### config.mk
export PLATFORM = asap7
export DESIGN_NAME = vga_timing_monitor
export DESIGN_NICKNAME = d
export VERILOG_FILES = /design/src/rtl/vga_mon_pkg.sv /design/src/rtl/vga_mon_sync_meas.sv /design/src/rtl/vga_timing_monitor.sv
export SDC_FILE = /design/constraint.sdc
export NUM_CORES = 1
export LEC_CHECK = 0
export BUFFER_PORTS_ARGS = -buffer_cell BUFx4_ASAP7_75t_R
export CAP_MARGIN = 5
export CORE_UTILIZATION = 60
export CORNER = BC
export DETAILED_ROUTE_END_ITERATION = 10
export PLACE_DENSITY = 0.8
export SLEW_MARGIN = 15
export SYNTH_ARGS = -nofsm -noshare
export SYNTH_HDL_FRONTEND = slang
export SYNTH_HIERARCHICAL = 1
export SYNTH_MINIMUM_KEEP_SIZE = 0
export SYNTH_SLANG_ARGS = --single-unit
### constraint.sdc
# times in ps, capacitances in fF
create_clock -name clk -period 380 [get_ports clk]
set_input_delay 76 -clock clk [delete_from_list [all_inputs] [get_ports clk]]
set_output_delay 76 -clock clk [all_outputs]
set_load 1 [all_outputs]
### src/rtl/vga_mon_pkg.sv
// Shared types, default 640x480@60 timing and frame-size helpers for the
// VGA sync timing monitor.
package vga_mon_pkg;

   typedef enum logic [1:0] {
      IDLE    = 2'd0,
      MEASURE = 2'd1,
      LOCKED  = 2'd2
   } mon_state_e;

   // One bit per error class; raised only on the tick the error is detected.
   typedef struct packed {
      logic hper;
      logic hwid;
      logic vper;
      logic vwid;
   } mon_err_t;

   localparam int unsigned DEF_H_VISIBLE = 640;
   localparam int unsigned DEF_H_FRONT   = 16;
   localparam int unsigned DEF_H_SYNC    = 96;
   localparam int unsigned DEF_H_BACK    = 48;
   localparam int unsigned DEF_V_VISIBLE = 480;
   localparam int unsigned DEF_V_FRONT   = 10;
   localparam int unsigned DEF_V_SYNC    = 2;
   localparam int unsigned DEF_V_BACK    = 33;

   function automatic int unsigned h_total(input int unsigned vis, input int unsigned fp,
                                           input int unsigned sync, input int unsigned bp);
      return vis + fp + sync + bp;
   endfunction

   function automatic int unsigned v_total(input int unsigned vis, input int unsigned fp,
                                           input int unsigned sync, input int unsigned bp);
      return vis + fp + sync + bp;
   endfunction

endpackage

### src/rtl/vga_mon_sync_meas.sv
// Per-sync-line front end: registers the sync input on each pixel tick,
// produces active/release edge pulses (valid for one tick) and counts how
// many ticks the line has been sampled at its active level.
module vga_mon_sync_meas #(
   parameter bit          POL   = 1'b0,
   parameter int unsigned CNT_W = 16
) (
   input  logic             clk,
   input  logic             rst_n,
   input  logic             pix_en,
   input  logic             sync,
   output logic             act_edge,
   output logic             rel_edge,
   output logic [CNT_W-1:0] w_cnt
);

   logic smp;
   logic act_now;
   logic act_q;

   assign act_now = (sync == POL);
   assign act_q   = (smp == POL);

   // Sample, edge pulses and width counter advance only on pixel ticks. The
   // sample resets to the inactive level so no release is seen before an
   // active edge; the width holds after release until the next pulse starts.
   always_ff @(posedge clk or negedge rst_n) begin
      if (!rst_n) begin
         smp      <= ~POL;
         act_edge <= 1'b0;
         rel_edge <= 1'b0;
         w_cnt    <= '0;
      end else if (pix_en) begin
         smp      <= sync;
         act_edge <= act_now & ~act_q;
         rel_edge <= ~act_now & act_q;
         if (act_now && !act_q)
            w_cnt <= CNT_W'(1);
         else if (act_now && (w_cnt != '1))
            w_cnt <= w_cnt + 1'b1;
      end
   end

endmodule

### src/rtl/vga_timing_monitor.sv
// VGA sync timing monitor: checks HS/VS period and pulse width against the
// configured mode, reports lock and sticky error flags.
// Optional macro VGA_MON_STATS_EN enables the saturating error-event counter
// on err_count; without it err_count is tied to zero.
module vga_timing_monitor
   import vga_mon_pkg::*;
#(
   parameter int unsigned H_VISIBLE = DEF_H_VISIBLE,
   parameter int unsigned H_FRONT   = DEF_H_FRONT,
   parameter int unsigned H_SYNC    = DEF_H_SYNC,
   parameter int unsigned H_BACK    = DEF_H_BACK,
   parameter int unsigned V_VISIBLE = DEF_V_VISIBLE,
   parameter int unsigned V_FRONT   = DEF_V_FRONT,
   parameter int unsigned V_SYNC    = DEF_V_SYNC,
   parameter int unsigned V_BACK    = DEF_V_BACK,
   parameter bit          HS_POL    = 1'b0,
   parameter bit          VS_POL    = 1'b0,
   parameter int unsigned CNT_W     = 16
) (
   input  logic        clk,
   input  logic        rst_n,
   input  logic        pix_en,
   input  logic        hs,
   input  logic        vs,
   output logic        locked,
   output logic        err_hperiod,
   output logic        err_hwidth,
   output logic        err_vperiod,
   output logic        err_vwidth,
   output logic [15:0] err_count,
   input  logic        clr_err
);

   localparam int unsigned H_TOTAL  = h_total(H_VISIBLE, H_FRONT, H_SYNC, H_BACK);
   localparam int unsigned V_TOTAL  = v_total(V_VISIBLE, V_FRONT, V_SYNC, V_BACK);
   localparam int unsigned NUM_SYNC = 2;

   localparam logic [CNT_W-1:0] H_TOT  = CNT_W'(H_TOTAL);
   localparam logic [CNT_W-1:0] H_MAX  = CNT_W'(2 * H_TOTAL);
   localparam logic [CNT_W-1:0] V_TOT  = CNT_W'(V_TOTAL);
   localparam logic [CNT_W-1:0] HW_EXP = CNT_W'(H_SYNC);
   localparam logic [CNT_W-1:0] VW_EXP = CNT_W'(V_SYNC * H_TOTAL);

   // lane 0 = hs, lane 1 = vs
   logic [NUM_SYNC-1:0]            sync_in;
   logic [NUM_SYNC-1:0]            act_edge;
   logic [NUM_SYNC-1:0]            rel_edge;
   logic [NUM_SYNC-1:0][CNT_W-1:0] w_cnt;

   assign sync_in = {vs, hs};

   for (genvar i = 0; i < NUM_SYNC; i++) begin : g_sync
      vga_mon_sync_meas #(
         .POL   (i == 0 ? HS_POL : VS_POL),
         .CNT_W (CNT_W)
      ) u_meas (
         .clk      (clk),
         .rst_n    (rst_n),
         .pix_en   (pix_en),
         .sync     (sync_in[i]),
         .act_edge (act_edge[i]),
         .rel_edge (rel_edge[i]),
         .w_cnt    (w_cnt[i])
      );
   end

   logic h_act, h_rel, v_act, v_rel;
   assign h_act = pix_en & act_edge[0];
   assign h_rel = pix_en & rel_edge[0];
   assign v_act = pix_en & act_edge[1];
   assign v_rel = pix_en & rel_edge[1];

   logic [CNT_W-1:0] h_cnt;
   logic [CNT_W-1:0] v_cnt;
   logic             h_seen;
   logic             h_timeout;
   mon_state_e       state_q, state_d;
   logic             frame_err_q, frame_err_d;
   mon_err_t         err_ev;
   logic             any_err;

   // Fires once, on the tick the line counter would reach its ceiling.
   assign h_timeout = pix_en & ~h_act & (h_cnt == H_MAX - 1'b1);

   // Error events for this tick; a coincident HS edge counts toward the frame.
   always_comb begin
      err_ev      = '0;
      err_ev.hper = h_timeout | (h_act & h_seen & (h_cnt != H_TOT));
      err_ev.hwid = h_rel & (w_cnt[0] != HW_EXP);
      err_ev.vper = v_act & (state_q != IDLE) & ((v_cnt + CNT_W'(h_act)) != V_TOT);
      err_ev.vwid = v_rel & (w_cnt[1] != VW_EXP);
   end

   assign any_err = |err_ev;

   // Line-period counter; forgets the previous edge after a timeout so the
   // first edge of a resumed stream is not judged against a stale count.
   always_ff @(posedge clk or negedge rst_n) begin
      if (!rst_n) begin
         h_cnt  <= '0;
         h_seen <= 1'b0;
      end else if (pix_en) begin
         if (h_act)
            h_cnt <= CNT_W'(1);
         else if (h_cnt != H_MAX)
            h_cnt <= h_cnt + 1'b1;
         if (h_timeout)
            h_seen <= 1'b0;
         else if (h_act)
            h_seen <= 1'b1;
      end
   end

   // Lines per frame, restarted at every VS active edge.
   always_ff @(posedge clk or negedge rst_n) begin
      if (!rst_n)
         v_cnt <= '0;
      else if (v_act)
         v_cnt <= '0;
      else if (h_act && (v_cnt != '1))
         v_cnt <= v_cnt + 1'b1;
   end

   // FSM state and per-frame error memory.
   always_ff @(posedge clk or negedge rst_n) begin
      if (!rst_n) begin
         state_q     <= IDLE;
         frame_err_q <= 1'b0;
      end else begin
         state_q     <= state_d;
         frame_err_q <= frame_err_d;
      end
   end

   // Next state: lock after one clean VS-to-VS frame, fall back on errors.
   always_comb begin
      state_d     = state_q;
      frame_err_d = frame_err_q;
      if (h_timeout) begin
         state_d     = IDLE;
         frame_err_d = 1'b0;
      end else if (pix_en) begin
         case (state_q)
            IDLE: begin
               if (v_act) begin
                  state_d     = MEASURE;
                  frame_err_d = any_err;
               end
            end
            MEASURE: begin
               if (v_act) begin
                  if (!(frame_err_q || any_err))
                     state_d = LOCKED;
                  frame_err_d = 1'b0;
               end else if (any_err) begin
                  frame_err_d = 1'b1;
               end
            end
            LOCKED: begin
               // An error on a VS edge opens a fresh frame, so it stays clean.
               if (any_err) begin
                  state_d     = MEASURE;
                  frame_err_d = ~v_act;
               end
            end
            default: state_d = IDLE;
         endcase
      end
   end

   assign locked = (state_q == LOCKED);

   // Sticky flags; a new error outranks a simultaneous clear.
   always_ff @(posedge clk or negedge rst_n) begin
      if (!rst_n) begin
         err_hperiod <= 1'b0;
         err_hwidth  <= 1'b0;
         err_vperiod <= 1'b0;
         err_vwidth  <= 1'b0;
      end else begin
         if (err_ev.hper)  err_hperiod <= 1'b1;
         else if (clr_err) err_hperiod <= 1'b0;
         if (err_ev.hwid)  err_hwidth  <= 1'b1;
         else if (clr_err) err_hwidth  <= 1'b0;
         if (err_ev.vper)  err_vperiod <= 1'b1;
         else if (clr_err) err_vperiod <= 1'b0;
         if (err_ev.vwid)  err_vwidth  <= 1'b1;
         else if (clr_err) err_vwidth  <= 1'b0;
      end
   end

`ifdef VGA_MON_STATS_EN
   logic [15:0] err_cnt_q;

   // One count per tick carrying any error, saturating at all-ones.
   always_ff @(posedge clk or negedge rst_n) begin
      if (!rst_n)
         err_cnt_q <= '0;
      else if (clr_err)
         err_cnt_q <= any_err ? 16'd1 : 16'd0;
      else if (any_err && (err_cnt_q != 16'hFFFF))
         err_cnt_q <= err_cnt_q + 16'd1;
   end

   assign err_count = err_cnt_q;
`else
   assign err_count = '0;
`endif

endmodule

==> impl_metrics.py <==
metrics = {
    "pwr": {
        "pwr-share-clk_pct": 22.7,
        "p_per_area_nw_per_um2": 10760,
        "ir_worst_vdd_mv": 5.500,
        "p_leak_nw": 36.51,
        "p_sw_share_pct": 40.25,
        "pwr-share-seq_pct": 45.0,
        "combPwrFrac_pct": 32.4,
        "switchingPower_mw": 0.3328,
        "p_int_mw": 0.4940,
    },
    "sta": {
        "clock_skew_ps": 3.696,
        "relSlewSlack_pct": 47.93,
        "min_period_ps": 290.7,
        "clock.fmax_mhz": 3440,
        "max_slew.worst_pin.slew_ps": 166.6,
        "hold_viol": 0,
        "rsz0062_at_grt": "no",
        "worst_slack_ps": 89.31,
        "report.final.slew_viol_count": 0,
        "finalSetupTns_ps": 0,
        "period_share_pct": 76.50,
        "setup_viol": 0,
    },
    "critical_path": {
        "required_ps": 415,
        "rrSetupSlack_ps": 89,
        "r2r-start": "g_sync[0].u_meas/w_cnt[8]",
        "cp-endpoint": "state_q[0]",
        "critical_path.endpoint_type": "register",
        "cp-start-kind": "register",
        "critical_path.startpoint": "g_sync[0].u_meas/w_cnt[8]",
        "worstReg2RegEnd": "state_q[0]",
        "r2r_cells": 9,
        "cp_max_fo": 7,
        "criticalPathCategory": "register to register",
        "crit_arrival_ps": 326,
    },
    "detailed_routing": {
        "viasPerCell": 7.169,
        "via_count": 4932,
        "m3_length_um": 643,
        "wire_per_inst_um": 1.765,
        "wl_m4_um": 97,
        "drc_errors": 0,
        "wl_m2_um": 450,
        "drt_wl_total_um": 1214,
        "drtAntennaViolNets": 0,
        "dr.pass1.iters": 3,
        "initialDrtViolationCount": 161,
    },
    "layout": {
        "n_antenna_cell": 0,
        "final_layout_size_suffix_gt1_share_pct": 19.84,
        "multi_input_area_um2": 34.72,
        "fill_cells": 579,
        "layout.nets": 611,
        "syn2layout_area_growth_pct": 8.841,
        "seq_area_um2": 29.57,
    },
    "min_path": {
        "min_path_type": "register to register",
    },
    "clocking": {
        "clk_latency_ps": 49,
        "cts-root-buf": "BUFx4",
        "clock-sinks": 78,
        "cts_buffers": 9,
        "cts_resized": 0,
        "post-cts-setup-buffer-count": 0,
        "cts_tree": "built",
        "cts_max_level": 3,
        "clk_pin_slew_worst_paths_ps": 20,
        "cts_buffer_depth": 2,
        "ctsHoldBuffers": 0,
    },
    "synth": {
        "postSynthAreaPerCell_um2": 0.1352,
        "yosysSeqAreaShare_pct": 41.89,
        "yosysWarnings": 34,
        "async_reset_ff_share_pct": 100.0,
        "yosys.area_share.simple_pct": 30.63,
        "yosys.area_share.adder_pct": 0,
        "synthFlopType": "DFFASRHQNx1",
        "synth_xor_area_share_pct": 2.520,
        "synth_compound_area_share_pct": 16.03,
        "netlist_area_um2": 70.58,
        "ys_types": 35,
        "syn_inst": 522,
        "synth_seq_cells": 78,
        "synth_comb_area_leader": "simple AND/OR/NAND/NOR gates",
    },
    "floorplan": {
        "fp.dieH_um": 12.85,
        "core_area_um2": 113.7,
        "die_w_um": 12.85,
        "io-pin-count": 27,
        "start_util_pct": 62.06,
        "die_area_um2": 165.0,
        "num_rows": 39,
    },
    "global_route": {
        "grt_pass1_vias": 4575,
        "overflow": 0,
        "grt_max_degree": 79,
        "grt_use_total_pct": 9.387,
        "grt_pass1_wl_um": 2073,
    },
    "run_status": {
        "status": "finished, final reports clean",
    },
    "placement": {
        "portBuffers": 10,
        "pre_cts_ws_ps": 81.17,
        "dp_hpwl_um": 877.4,
        "place_congestion": 0.5275,
    },
    "job": {
        "max-cap-violations": 0,
    },
}
## critical path, stage by stage, from the launching register on
cell         delay, ps
DFFASRHQNx1         59
INVx1               19
OR4x1               28
OR5x1               36
OA31x2              21
OR4x1               37
OR3x1               23
OA21x2              20
AOI211x1            16
AO21x2              17
## cell type report
| class | count | area share (%) |
|---|---|---|
| Sequential cell | 78 | 38.49 |
| Clock inverter | 7 | 0.7592 |
| Timing Repair Buffer | 14 | 1.784 |
| Inverter | 75 | 4.270 |
| Tap cell | 78 | 2.961 |
| Tie cell | 94 | 5.352 |
| Clock buffer | 9 | 1.196 |
| Multi-Input combinational cell | 333 | 45.19 |
## through the flow
| step | util, % | hold WS [ps] | instance area, um^2 | cells | power, mW |
|---|---|---|---|---|---|
| floorplan | - | 38.13 | 74.52 | 612 | 0.6158 |
| global placement | 66.23 | 40.31 | 75.32 | 672 | 0.6373 |
| detailed placement | 66.23 | 41.20 | 75.32 | 672 | 0.6430 |
| CTS | 67.55 | 41.33 | 76.82 | 688 | 0.8265 |
| global route | 67.55 | 42.21 | 76.82 | 688 | 0.8567 |
| finish | 67.55 | 42.12 | 76.82 | 688 | 0.8269 |
## synth_stat cells, types with 18 or more instances
master | n | area (um^2)
AND5x1 | 19 | 2.216
BUFx2 | 25 | 1.823
NAND2x1 | 28 | 2.449
AND2x2 | 21 | 1.837
AO21x1 | 18 | 1.575
INVx1 | 75 | 3.281
NOR2x1 | 21 | 1.837
DFFASRHQNx1 | 78 | 29.57
OR3x1 | 34 | 2.974
AND3x1 | 32 | 2.799
OR4x1 | 19 | 1.939
OAI21x1 | 21 | 2.449
## cells by family (layout without fill, tap and decap cells)
logic type	after synthesis	in the layout
xor+xnor	11	11
flops	78	78
simple gates	225	225
compound gates	97	97
buf+inv	107	105
other cells	4	94
## worst min path at each step
| stage | start | end | slack, ps | cells past startpoint |
|---|---|---|---|---|
| after floorplan | frame_err_q | frame_err_q | 38 | 1 |
| after global placement | frame_err_q | frame_err_q | 40 | 1 |
| after detailed placement | frame_err_q | frame_err_q | 41 | 1 |
| after CTS | frame_err_q | frame_err_q | 41 | 1 |
| after global routing | frame_err_q | frame_err_q | 42 | 1 |
| final | frame_err_q | frame_err_q | 42 | 1 |
## placed cells by master, fill, tap and decap left out, types with 2 or more instances in the layout
master / n
AO22x1: 6
AND4x1: 8
OR5x1: 15
INVx1: 75
OR4x1: 19
DFFASRHQNx1: 78
XNOR2x2: 5
AND2x4: 2
TIELOx1: 16
OR3x1: 34
AO21x2: 5
OR2x4: 2
INVx3: 4
OA31x2: 2
AOI211x1: 4
AO221x1: 4
OAI22x1: 4
AND5x1: 19
XOR2x2: 5
OA211x2: 10
AO21x1: 18
AND3x1: 32
OR2x2: 13
OA21x2: 15
NAND2x1: 28
TIEHIx1: 78
AND2x2: 21
BUFx3: 4
NAND2x2: 2
AOI21x1: 6
OAI21x1: 21
BUFx4: 19
OR4x2: 9
AOI22x1: 2
NOR2x1: 21
INVx5: 2
## flip-flops by register name, summed over array words and instances (netlist names)
signal / count
g_sync.u_meas/w_cnt: 32
h_cnt: 16
v_cnt: 16
g_sync.u_meas/act_edge: 2
g_sync.u_meas/rel_edge: 2
g_sync.u_meas/smp: 2
state_q: 2
err_hperiod: 1
err_hwidth: 1
err_vperiod: 1
err_vwidth: 1
frame_err_q: 1
h_seen: 1
## metal layers
metal,global-route usage [%],part of all wire (%)
M7,0,0
M2,22.03,37
M6,0,0
M3,19.65,53
M4,1.740,8.0
M5,2.445,1.8
## power groups by stage
stage / sequential [mW] / combinational, mW / clock [mW]
after floorplan: 0.359 / 0.257 / 0
after global placement: 0.376 / 0.261 / 0
after detailed placement: 0.378 / 0.265 / 0
after CTS: 0.371 / 0.266 / 0.190
after global routing: 0.377 / 0.282 / 0.198
final: 0.372 / 0.268 / 0.188
No activity file was read; power rests on OpenSTA's default activity.
